$ cat config.mk
export PLATFORM = ihp-sg13g2
export DESIGN_NAME = shift_sequencer
export DESIGN_NICKNAME = d
export VERILOG_FILES = /design/src/rtl/shift_sequencer_pkg.sv /design/src/rtl/shift_sequencer_shift_step.sv /design/src/rtl/shift_sequencer.sv
export SDC_FILE = /design/constraint.sdc
export NUM_CORES = 1
export LEC_CHECK = 0
export BUFFER_PORTS_ARGS = -buffer_cell sg13g2_buf_4
export CAP_MARGIN = 25
export CORE_AREA = 30 30 93 96
export DETAILED_ROUTE_END_ITERATION = 6
export DIE_AREA = 0 0 123 126
export GPL_ROUTABILITY_DRIVEN = 0
export PLACE_DENSITY_LB_ADDON = 0.3
export SYNTH_ARGS = -nofsm -noshare
export SYNTH_HDL_FRONTEND = slang
export SYNTH_HIERARCHICAL = 1
export SYNTH_SLANG_ARGS = --single-unit
$ cat constraint.sdc
create_clock -name clock -period 1.17 [get_ports clock]
set_input_delay 0.117 -clock clock [delete_from_list [all_inputs] [get_ports clock]]
set_output_delay 0.117 -clock clock [all_outputs]
set_load 0.02 [all_outputs]
$ cat src/rtl/shift_sequencer_pkg.sv
// Shared definitions for the shift sequencer: FSM encoding, shift-mode codes
// and default operand widths.
package shift_sequencer_pkg;

    localparam int DEFAULT_WIDTH  = 4;
    localparam int DEFAULT_DIST_W = 4;

    typedef enum logic [1:0] {
        ST_IDLE  = 2'b00,
        ST_SHIFT = 2'b01,
        ST_DONE  = 2'b10
    } state_e;

    // Code 2'b11 is reserved and decodes as a logical right shift.
    localparam logic [1:0] MODE_LSR = 2'b00;
    localparam logic [1:0] MODE_ASR = 2'b01;
    localparam logic [1:0] MODE_LSL = 2'b10;

endpackage

$ cat src/rtl/shift_sequencer_shift_step.sv
// Single-bit shift of the working register; the mode selects direction and
// the fill bit.
module shift_step
    import shift_sequencer_pkg::*;
#(
    parameter int WIDTH = DEFAULT_WIDTH
) (
    input  logic [WIDTH-1:0] value_in,
    input  logic [1:0]       mode,
    output logic [WIDTH-1:0] value_out
);

    always_comb begin
        value_out = {1'b0, value_in[WIDTH-1:1]};
        case (mode)
            MODE_ASR: value_out = {value_in[WIDTH-1], value_in[WIDTH-1:1]};
            MODE_LSL: value_out = {value_in[WIDTH-2:0], 1'b0};
            default:  value_out = {1'b0, value_in[WIDTH-1:1]};
        endcase
    end

endmodule

$ cat src/rtl/shift_sequencer.sv
// Multi-cycle shifter: accepts a request while idle, shifts one bit per
// cycle, then presents the final value with a one-cycle done pulse.
module shift_sequencer
    import shift_sequencer_pkg::*;
#(
    parameter int WIDTH  = DEFAULT_WIDTH,
    parameter int DIST_W = DEFAULT_DIST_W
) (
    input  logic              clock,
    input  logic              reset_n,
    input  logic              start,
    input  logic [WIDTH-1:0]  value_in,
    input  logic [DIST_W-1:0] distance,
    input  logic [1:0]        mode,
    output logic              ready,
    output logic              busy,
    output logic              done,
    output logic [WIDTH-1:0]  result
);

    localparam int CNT_W = $clog2(WIDTH + 1);

    state_e             state_q, state_d;
    logic [CNT_W-1:0]   count_q, count_d;
    logic [WIDTH-1:0]   work_q, work_d;
    logic [WIDTH-1:0]   result_q, result_d;
    logic [1:0]         mode_q, mode_d;
    logic [WIDTH-1:0]   step_out;
    logic [CNT_W-1:0]   sat_count;

    shift_step #(.WIDTH(WIDTH)) u_step (
        .value_in  (work_q),
        .mode      (mode_q),
        .value_out (step_out)
    );

    // Distances of WIDTH or more all produce the WIDTH-step result.
    always_comb begin
        if (32'(distance) >= 32'(WIDTH)) begin
            sat_count = CNT_W'(WIDTH);
        end else begin
            sat_count = CNT_W'(distance);
        end
    end

    always_comb begin
        state_d  = state_q;
        count_d  = count_q;
        work_d   = work_q;
        result_d = result_q;
        mode_d   = mode_q;
        case (state_q)
            ST_IDLE: begin
                if (start) begin
                    work_d  = value_in;
                    mode_d  = mode;
                    count_d = sat_count;
                    state_d = ST_SHIFT;
                end
            end
            ST_SHIFT: begin
                if (count_q != '0) begin
                    work_d  = step_out;
                    count_d = count_q - CNT_W'(1);
                end else begin
                    // Only the finished value ever reaches the result register.
                    result_d = work_q;
                    state_d  = ST_DONE;
                end
            end
            ST_DONE: begin
                state_d = ST_IDLE;
            end
            default: begin
                state_d = ST_IDLE;
            end
        endcase
    end

    always_ff @(posedge clock or negedge reset_n) begin
        if (!reset_n) begin
            state_q  <= ST_IDLE;
            count_q  <= '0;
            work_q   <= '0;
            result_q <= '0;
            mode_q   <= MODE_LSR;
        end else begin
            state_q  <= state_d;
            count_q  <= count_d;
            work_q   <= work_d;
            result_q <= result_d;
            mode_q   <= mode_d;
        end
    end

    assign ready  = (state_q == ST_IDLE);
    assign busy   = (state_q == ST_SHIFT) || (state_q == ST_DONE);
    assign done   = (state_q == ST_DONE);
    assign result = result_q;

endmodule

; After elaboration in Yosys (flattened, before gate mapping)
; Index checks and enable logic that the tools add are counted.
; Widths: inputs -> output; s select.
[op_classes]
bitwise = 1
eq_ne = 8
n_addsub = 1
n_reduce_logical = 9
n_mux = 11
magnitude_cmp = 1
[op_table]
columns = cell, count
row1 = $pmux 4 s2, 2
row2 = $mux 3, 3
row3 = $mux 4, 2
row4 = $ne 2x2->1 const B, 4
row5 = $pmux 3 s2, 1
row6 = $reduce_and 2->1, 3
row7 = $eq 2x1->1 const B, 2
row8 = $eq 2x2->1 const B, 2
row9 = $ge 4x3->1 const B, 1
row10 = $mux 2, 2
row11 = $pmux 2 s2, 1
row12 = $reduce_and 4->1, 1
row13 = $reduce_and 3->1, 1
row14 = $reduce_bool 3->1, 1
row15 = $sub 3x1->3 const B, 1
row16 = $logic_not 2->1, 1
row17 = $reduce_bool 2->1, 1
row18 = $logic_or 1x1->1, 1
row19 = $not 1->1, 1
[word_totals]
output_inout_bits = 7
elab_cells = 37
reg_bits = 15
in_bits = 13

; Logic depth before layout (Yosys ltp)
; Gate-level depths: netlist of the first run.
[logic_depth]
ltp_word = 4
depth_mapped = 5
mapped_depth_nobuf = 4

; Hierarchy
; The synthesis of the first run kept the hierarchy.
[by_module_without_submodules]
columns = mod, n_inst, cells_per_inst, area_per_inst_um2, seq_area_each_um2
row1 = shift_sequencer, 1, 61, 1300.8, 734.8
row2 = shift_step, 1, 7, 87.1, 0.0

; Worst setup path before layout of the first run
; Ideal clock, no wire load.
[synth_timing]
path_type = register to register
start = reg state_q[1]
end = reg result_q[0], in the netlist result[0]
synth_period_minus_slack_ns = 0.928
required_ns = 1.048
setup_slack_ns = 0.242
setup_time_ns = 0.122
n_path_buf = 1
stages_incl_launch_ff = 5
arrival_ns = 0.806
path_cell_list = dfrbpq_1 -> nand2b_2 -> buf_8 -> nor4_2 -> mux2_1
[synth_between]
elab_chain_len = 2
[synth_rtl]
columns = item, line
row1 = "start, declared", shift_sequencer.sv:23  ; state_e state_q, state_d;
row2 = "start signal, assigned", shift_sequencer.sv:88  ; state_q <= state_d;
row3 = $eq 2x1->1, shift_sequencer.sv:52  ; case (state_q)
row4 = $reduce_and 2->1 (no line), --
row5 = "end signal, assigned", shift_sequencer.sv:91  ; result_q <= result_d;
row6 = "end, declared", shift_sequencer.sv:26  ; logic [WIDTH-1:0] result_q, result_d;
; Every way passes these cells.
; A chain may end at the register's enable or synchronous reset.

; Final worst setup path of the first run
[layout_timing]
start = reg state_q[1]
end = out busy
[layout_between]
elab_chain_len = 2
elab_cells_between_ends = 3
cone_classes = 2 x eq/ne / 1 x reduce/logical
[layout_rtl]
columns = item, line
row1 = $eq 2x1->1 or $eq 2x2->1 (tied branches), shift_sequencer.sv:97  ; assign busy = (state_q == ST_SHIFT) || (state_q == ST_DONE);
row2 = $logic_or 1x1->1 *, shift_sequencer.sv:97
row3 = "end, declared", shift_sequencer.sv:16  ; output logic busy,
; Mark *: on every way between the ends. The rest lies on a longest branch, timed or not.

==> impl_metrics.toml, run 1 <==
[outcome]
outcome = "complete, no violations"

[global_routing]
grt_pass1_wl_microns = 3945
grt_max_degree = 9
busiest_layer = "Metal2"
grt_pass1_vias = 595
antenna_found_initial = 0
grt_usage_pct = 2.403
globalRoutemetal2Util_pct = 5.258
grtUsagemetal4_pct = 0
use_metal3_pct = 4.435
grt-ovfl-total = 0

[timing]
final-hold-violation-count = 0
finalSetupViolations = 0
slew_headroom_pct = 86.96
grt_setup_unrepaired = "false"
drv_fanout = 0
finalCritPeriodShare_pct = 91.10
max_freq_mhz = 938.2
period_needed_ns = 1.066
tightestPinTransition_ns = 0.3269
finalSetupTns_ns = 0
drv_slew = 0
skew_ns = 0.008299

[critical_path]
end_kind = "output pin"
cp_data_arrival_time_ns = 0.95
startpoint_type = "flip-flop"
crit_type = "reg -> out"
reg2reg_setup_slack_ns = 0.14
cp.required_ns = 1.05
path_max_fanout = 8

[cells_and_area]
area_delta_synth_final_pct = 23.79
drive_gt1_share_pct = 32.29
filler_cell_count = 239
layout_common_cells = "buf_4 (19), dfrbpq_1 (15), mux2_1 (12)"
antennaDiodeCount = 0
layout_commonest_cell = "buf_4"
layoutNonFillerInstCount = 96
final_nets = 110

[floorplan]
fp.dieW_microns = 123
initial_core_util_pct = 34.62
die_height_microns = 126
die_area_sq_um = 15500
io_pins = 20
rows = 17
core_area_sq_um = 4010
taps = 0

[logic_synthesis]
syn_nets = 81
syn_area_sq_um = 1388
syn_area_per_cell_sq_um = 20.41
synth_cells = 68
yosysSeqAreaShare_pct = 52.95
ys_ff_latch = 15
synthDistinctLibCells = 19
yosys_warnings = 4

[clock_network]
cts.path.max_buffers = 2
clk_pin_slew_worst_paths_ns = 0.05
holdBufCountCts = 0
cts-root-buf = "buf_2"
cts_buffers = 5
cts_tree = "built"
clkLatencyLatePin_ns = 0.18
htreeDepth = 2
numClockSinks = 15
cts_setup_buffers = 0
ctsResizeCount = 0

[route]
drcViolationCount = 0
via_per_inst = 5.719
first_pass_iters = 3
ant_nets = 0
vias = 549
routed_wl_microns = 2569
wl_per_cell_microns = 26.76
drt_iter0_drc = 42

[power]
fin_total_pwr_uw = 2381
pwr_density_cell_nw_per_um2 = 1385
vdd_drop_max_uv = 9836
leakage_uw = 0.1555

[worst_hold_path]
hp-class = "in -> reg"

[placed_design]
dp_cells = 90
dp_hpwl_microns = 2121
io_buffers = 19

[run]
drv_cap = 0
-- power breakdown --
group / switching [uW] / internal, uW / total (uW)
Combinational: 389 / 586 / 975
Sequential: 148 / 1060 / 1210
Clock: 111 / 86.9 / 198
Total: 649 / 1730 / 2380
-- critical path, cell delays in order (launching register included) --
cell	delay, ns
dfrbpq_1	0.25
nand2b_2	0.13
buf_1	0.18
nand2b_1	0.11
buf_4	0.11
-- layout make-up --
class                           count  area, sq um  share of cell area [%]
Timing Repair Buffer               24        312.1                   18.16
Sequential cell                    15        734.8                   42.77
Clock inverter                      1        5.443                  0.3168
Multi-Input combinational cell     45        587.9                   34.21
Clock buffer                        5        45.36                   2.640
Inverter                            6        32.66                   1.901
-- routing by layer --
layer | wire length, microns | vias up
Metal4 | 0 | 0
Metal1 | - | 305
Metal3 | 1325 | 0
Metal5 | 0 | -
Metal2 | 1244 | 244
-- logic make-up after synthesis --
kind of cell | synth area share, %
AOI/OAI and AO/OA | 8.228
buffers and inverters | 4.706
DFF | 52.95
muxes | 21.44
and+or+nand+nor | 12.68
-- metrics by stage --
step	hold WS (ns)	utilization (%)	worst slack, ns	instance area, sq um
2_1_floorplan	0.2140	-	0.2419	1388
3_3_place_gp	0.3107	41.58	0.1982	1667
3_5_place_dp	0.3133	41.58	0.1690	1667
4_1_cts	0.1223	42.85	0.1056	1718
5_1_grt	0.1093	42.85	0.01797	1718
6_report	0.1286	42.85	0.1041	1718
-- sequential cells by signal, summed over array words and instances (netlist names) --
| register | count |
|---|---|
| count_q | 3 |
| result | 4 |
| mode_q | 2 |
| work_q | 4 |
| state_q | 2 |
-- cell usage after synthesis, drive strengths merged --
master  number  share of area (%)
nor2b        3                2.0
nand3b       1               0.92
nor4         1                1.6
buf          2                2.4
nand2b       3                2.7
mux2        16                 21
a21o         1               0.92
nand2        3                1.6
a22oi        3                2.3
o21ai        4                2.6
a221oi       1                1.0
inv          6                2.4
dfrbpq      15                 53
a21oi        2                1.3
nor2         5                2.6
and2         2                1.3
-- final timing paths --
kind                                    endpoint                   start  cells after the start
setup / recovery                            busy  state_q[1]$_DFFE_PN0P_                      4
hold / removal             mode_q[0]$_DFFE_PN0P_                 mode[0]                      2
hold reg to reg            result[1]$_DFFE_PN0P_   result[1]$_DFFE_PN0P_                      1
max in group asynchronous  work_q[3]$_DFFE_PN0P_                 reset_n                      2
min in group asynchronous  work_q[2]$_DFFE_PN0P_                 reset_n                      1
setup reg to reg           work_q[1]$_DFFE_PN0P_  state_q[0]$_DFFE_PN0P_                      4
No activity file was read; power rests on OpenSTA's default activity.
==> inputs of run 2 (changes only) <==
--- a/config.mk
+++ b/config.mk
@@ -12,6 +12,7 @@
 export DIE_AREA = 0 0 123 126
 export GPL_ROUTABILITY_DRIVEN = 0
 export PLACE_DENSITY_LB_ADDON = 0.3
+export RECOVER_POWER = 25
 export SYNTH_ARGS = -nofsm -noshare
 export SYNTH_HDL_FRONTEND = slang
 export SYNTH_HIERARCHICAL = 1
==> run 2 against run 1 <==
First-iteration DRC count stayed put; total power barely moved; cell area shrank 0.42%; fmax unchanged; non-clock buffer count unchanged; sequential cell count unchanged; via count unchanged; register-to-register slack about the same.
==> impl_metrics.toml, run 2 (synthesized netlist as in run 1, its figures left out) <==
[timing]
finalSetupTns_ns = 0
period_needed_ns = 1.066
final-hold-violation-count = 0
finalSetupViolations = 0
grt_setup_unrepaired = "false"
tightestPinTransition_ns = 0.3279
max_freq_mhz = 938.2
slew_headroom_pct = 86.92
skew_ns = 0.008299
finalCritPeriodShare_pct = 91.10
drv_slew = 0
setup_ws_ns = 0.1041
drv_fanout = 0

[clock_network]
numClockSinks = 15
ctsResizeCount = 0
cts-root-buf = "buf_2"
cts.path.max_buffers = 2
htreeDepth = 2
clkLatencyLatePin_ns = 0.18
cts_tree = "built"
cts_setup_buffers = 0
clk_pin_slew_worst_paths_ns = 0.05
cts_buffers = 5
holdBufCountCts = 0

[critical_path]
cp_data_arrival_time_ns = 0.95
r2r_cells = 4
path_max_fanout = 8
crit_type = "reg -> out"
r2r_end = "work_q[1]$_DFFE_PN0P_"
timing.rr.start = "state_q[0]$_DFFE_PN0P_"
end_kind = "output pin"
startpoint_type = "flip-flop"
reg2reg_setup_slack_ns = 0.14
cp.required_ns = 1.05

[route]
ant_nets = 0
drt_iter0_drc = 42
dr_wl_metal4_microns = 0
vias = 549
via_per_inst = 5.719
metal2Wirelength_microns = 1242
routed_wl_microns = 2570
metal3_wirelength_microns = 1327
first_pass_iters = 3
wl_per_cell_microns = 26.77
drcViolationCount = 0

[cells_and_area]
drive_gt1_share_pct = 31.25
area_delta_synth_final_pct = 23.27
layout_commonest_cell = "buf_4"
layout_common_cells = "buf_4 (18), dfrbpq_1 (15), mux2_1 (12)"
final_nets = 110
filler_cell_count = 240
antennaDiodeCount = 0

[floorplan]
die_height_microns = 126
initial_core_util_pct = 34.62
fp.dieW_microns = 123
die_area_sq_um = 15500
rows = 17
core_area_sq_um = 4010
taps = 0
io_pins = 20

[power]
clkPwrFrac_pct = 8.3
leakage_uw = 0.1557
p_sw_share_pct = 27.27
pwr_density_cell_nw_per_um2 = 1391
fin_total_pwr_uw = 2379
pwr-share-comb_pct = 40.9
pwr-share-seq_pct = 50.7
vdd_drop_max_uv = 9836
p_int_uw = 1730
p_sw_uw = 648.9

[worst_hold_path]
hp-class = "in -> reg"
min_from = "mode[0]"
hold_path_end = "mode_q[0]$_DFFE_PN0P_"
hold_depth = 2

[global_routing]
grt_pass1_wl_microns = 3945
grt_max_degree = 9
globalRoutemetal2Util_pct = 5.258
grt_usage_pct = 2.403
grt_pass1_vias = 595
busiest_layer = "Metal2"
antenna_found_initial = 0
use_metal3_pct = 4.435
grtUsagemetal4_pct = 0
grt-ovfl-total = 0

[outcome]
outcome = "complete, no violations"

[placed_design]
io_buffers = 19
place_ws_ns = 0.1690
dp_hpwl_microns = 2121

[run]
drv_cap = 0
run 2: cell types whose count changed in the layout (fill, tap and decap cells not counted):
cell,delta
buf_1,+1
buf_4,-1
run 2: metal layers:
layer / up-vias / part of all wire, %
Metal3: 0 / 52
Metal5: - / 0
Metal2: 244 / 48
Metal4: 0 / 0
Metal1: 305 / -
run 2: final cells by class:
class | instances | area [sq um] | share of cell area [%]
Clock buffer | 5 | 45.36 | 2.651
Clock inverter | 1 | 5.443 | 0.3181
Inverter | 6 | 32.66 | 1.909
Multi-Input combinational cell | 45 | 587.9 | 34.36
Sequential cell | 15 | 734.8 | 42.95
Timing Repair Buffer | 24 | 304.8 | 17.82
run 2: worst max-delay path, stage by stage (launching register included):
cell and delay (ns):
dfrbpq_1 0.25, nand2b_2 0.13, buf_1 0.18, nand2b_1 0.11
buf_4 0.11
run 2: how the worst max path moves through the flow:
stage | end | startpoint | cells after the start | slack, ns
final | busy | state_q[1]$_DFFE_PN0P_ | 4 | 0.10
after global routing | busy | state_q[1]$_DFFE_PN0P_ | 4 | 0.02
after CTS | busy | state_q[1]$_DFFE_PN0P_ | 4 | 0.11
after detailed placement | work_q[2]$_DFFE_PN0P_ | state_q[0]$_DFFE_PN0P_ | 4 | 0.17
after global placement | work_q[2]$_DFFE_PN0P_ | state_q[0]$_DFFE_PN0P_ | 4 | 0.20
after floorplan | result[0]$_DFFE_PN0P_ | state_q[1]$_DFFE_PN0P_ | 4 | 0.24
run 2: power groups by stage:
| stage | logic [uW] | registers, uW | clock network, uW |
|---|---|---|---|
| detailed placement | 983 | 1220 | 0 |
| global placement | 966 | 1210 | 0 |
| floorplan | 721 | 1210 | 0 |
| global route | 1060 | 1230 | 229 |
| finish | 974 | 1210 | 198 |
| CTS | 985 | 1210 | 207 |
run 2: through the flow:
| step | utilization, % | cell area [sq um] | std cells | hold WS, ns |
|---|---|---|---|---|
| 2_1_floorplan | - | 1388 | 68 | 0.2140 |
| 3_3_place_gp | 41.58 | 1667 | 90 | 0.3107 |
| 3_5_place_dp | 41.58 | 1667 | 90 | 0.3133 |
| 4_1_cts | 42.85 | 1718 | 96 | 0.1223 |
| 5_1_grt | 42.67 | 1711 | 96 | 0.1093 |
| 6_report | 42.67 | 1711 | 96 | 0.1286 |
==> inputs of run 3 (changes only) <==
--- a/config.mk
+++ b/config.mk
@@ -8,11 +8,13 @@
 export BUFFER_PORTS_ARGS = -buffer_cell sg13g2_buf_4
 export CAP_MARGIN = 25
 export CORE_AREA = 30 30 93 96
+export CTS_BUF_LIST = sg13g2_buf_16
 export DETAILED_ROUTE_END_ITERATION = 6
 export DIE_AREA = 0 0 123 126
 export GPL_ROUTABILITY_DRIVEN = 0
 export PLACE_DENSITY_LB_ADDON = 0.3
 export RECOVER_POWER = 25
+export SLEW_MARGIN = 20
 export SYNTH_ARGS = -nofsm -noshare
 export SYNTH_HDL_FRONTEND = slang
 export SYNTH_HIERARCHICAL = 1
==> run 3 against run 2 <==
Global-route usage rose by 0.14 points; final cell count did not move; critical path depth did not move; register-to-register slack barely moved; worst hold slack improved by 0.049 ns; sequential cell count did not move; count of clock-buffer cells in the layout did not move; fmax rose by 4.6%; combinational power rose by 0.4%; clock skew fell by 0.0073 ns; critical endpoint is now work_q[0]$_DFFE_PN0P_; highest routed layer unchanged.
==> impl_metrics.toml, run 3 (synthesized netlist as in run 1, its figures left out) <==
[outcome]
outcome = "complete, no violations"

[power]
leakage_uw = 0.1498
vdd_drop_max_uv = 9862
pwr_density_cell_nw_per_um2 = 1584

[global_routing]
grt-ovfl-total = 0
grt_usage_pct = 2.538
grt_pass1_wl_microns = 4068
grt_pass1_vias = 594
antenna_found_initial = 0
grt_max_degree = 9

[clock_network]
cts.path.max_buffers = 2
cts_tree = "built"
clk_pin_slew_worst_paths_ns = 0.02
htreeDepth = 2
clkLatencyLatePin_ns = 0.13
cts-root-buf = "buf_16"
cts_setup_buffers = 0
holdBufCountCts = 0
ctsResizeCount = 0
numClockSinks = 15
cts_buffers = 5

[timing]
skew_ns = 0.001040
drv_slew = 0
grt_setup_unrepaired = "false"
max_freq_mhz = 981.1
slew_headroom_pct = 87.09
finalSetupTns_ns = 0
final-hold-violation-count = 0
finalCritPeriodShare_pct = 87.12
tightestPinTransition_ns = 0.3237
drv_fanout = 0
period_needed_ns = 1.019
finalSetupViolations = 0

[route]
ant_nets = 0
via_per_inst = 5.667
first_pass_iters = 3
drt_iter0_drc = 37
vias = 544
wl_per_cell_microns = 27.42
drcViolationCount = 0
routed_wl_microns = 2632

[critical_path]
cpPeakStageDelay_ns = 0.23
r2r_cells = 4
worst_path_max_delay_cell = "dfrbpq_1"
path_max_fanout = 7
crit_type = "reg -> reg"
cp_data_arrival_time_ns = 1.03
end_kind = "flip-flop"
crit_buf_inv = 1
reg2reg_setup_slack_ns = 0.15
startpoint = "state_q[0]$_DFFE_PN0P_"
startpoint_type = "flip-flop"
cp.required_ns = 1.18
crit_family = "flip-flops"
timing.rr.start = "state_q[0]$_DFFE_PN0P_"
r2r_end = "work_q[0]$_DFFE_PN0P_"
crit_chain = "nor2b_1 > a221oi_1 > buf_1 > mux2_1"

[placed_design]
dp_hpwl_microns = 2121
io_buffers = 19
dp_cells = 90

[floorplan]
core_area_sq_um = 4010
rows = 17
die_height_microns = 126
io_pins = 20
initial_core_util_pct = 34.62
taps = 0
fp.dieW_microns = 123
die_area_sq_um = 15500

[cells_and_area]
final_nets = 110
layoutNonFillerInstCount = 96
area_delta_synth_final_pct = 36.34
layout_common_cells = "buf_4 (18), dfrbpq_1 (15), mux2_1 (12)"
drive_gt1_share_pct = 31.25
antennaDiodeCount = 0
layout_commonest_cell = "buf_4"

[worst_hold_path]
min_from = "mode[0]"
hp-class = "in -> reg"
hold_path_end = "mode_q[0]$_DFFE_PN0P_"
hold_depth = 2

[run]
drv_cap = 0
==> run 3: cell count changes in the layout (fill, tap and decap cells not counted) <==
cell,previous run,this run
buf_2,5,0
buf_16,0,5
==> run 3: final cells by class <==
type                    instances  area [sq um]
clock buffers                   5         226.8
clock inverters                 1         5.443
fillers                       228          2117
inverters                       6         32.66
multi-input cells              45         587.9
flip-flops and latches         15         734.8
repair buffers                 24         304.8
==> run 3: per-layer routing <==
metal	share of wire, %	up-vias	routed length [microns]	GRT usage (%)
Metal1	-	306	-	-
Metal2	51	238	1331	5.976
Metal3	49	0	1301	4.367
Metal4	0	0	0	0
Metal5	0	-	0	0
==> run 3: power by group <==
part	internal, uW	switching (uW)
Sequential	1060	147
Clock	623	184
Combinational	584	394
Total	2270	725
==> run 3: worst max path at each step <==
| stage | to | slack (ns) | depth (start not counted) |
|---|---|---|---|
| final | work_q[0]$_DFFE_PN0P_ | 0.15 | 4 |
| after global routing | busy | 0.09 | 4 |
| after CTS | work_q[0]$_DFFE_PN0P_ | 0.15 | 4 |
| after detailed placement | work_q[2]$_DFFE_PN0P_ | 0.17 | 4 |
| after global placement | work_q[2]$_DFFE_PN0P_ | 0.20 | 4 |
| after floorplan | result[0]$_DFFE_PN0P_ | 0.24 | 4 |
==> run 3: worst register-to-register path: stages (launching register included) <==
cell	delay [ns]
dfrbpq_1	0.23
nor2b_1	0.11
a221oi_1	0.19
buf_1	0.19
mux2_1	0.19
==> run 3: through the flow <==
step	power [uW]	utilization (%)	worst slack [ns]	hold slack, ns	instance area (sq um)
2_1_floorplan	1930	-	0.2419	0.2140	1388
3_3_place_gp	2175	41.58	0.1982	0.3107	1667
3_5_place_dp	2203	41.58	0.1690	0.3133	1667
4_1_cts	3027	47.38	0.1507	0.1714	1900
5_1_grt	3147	47.19	0.09350	0.1742	1892
6_report	2997	47.19	0.1507	0.1781	1892
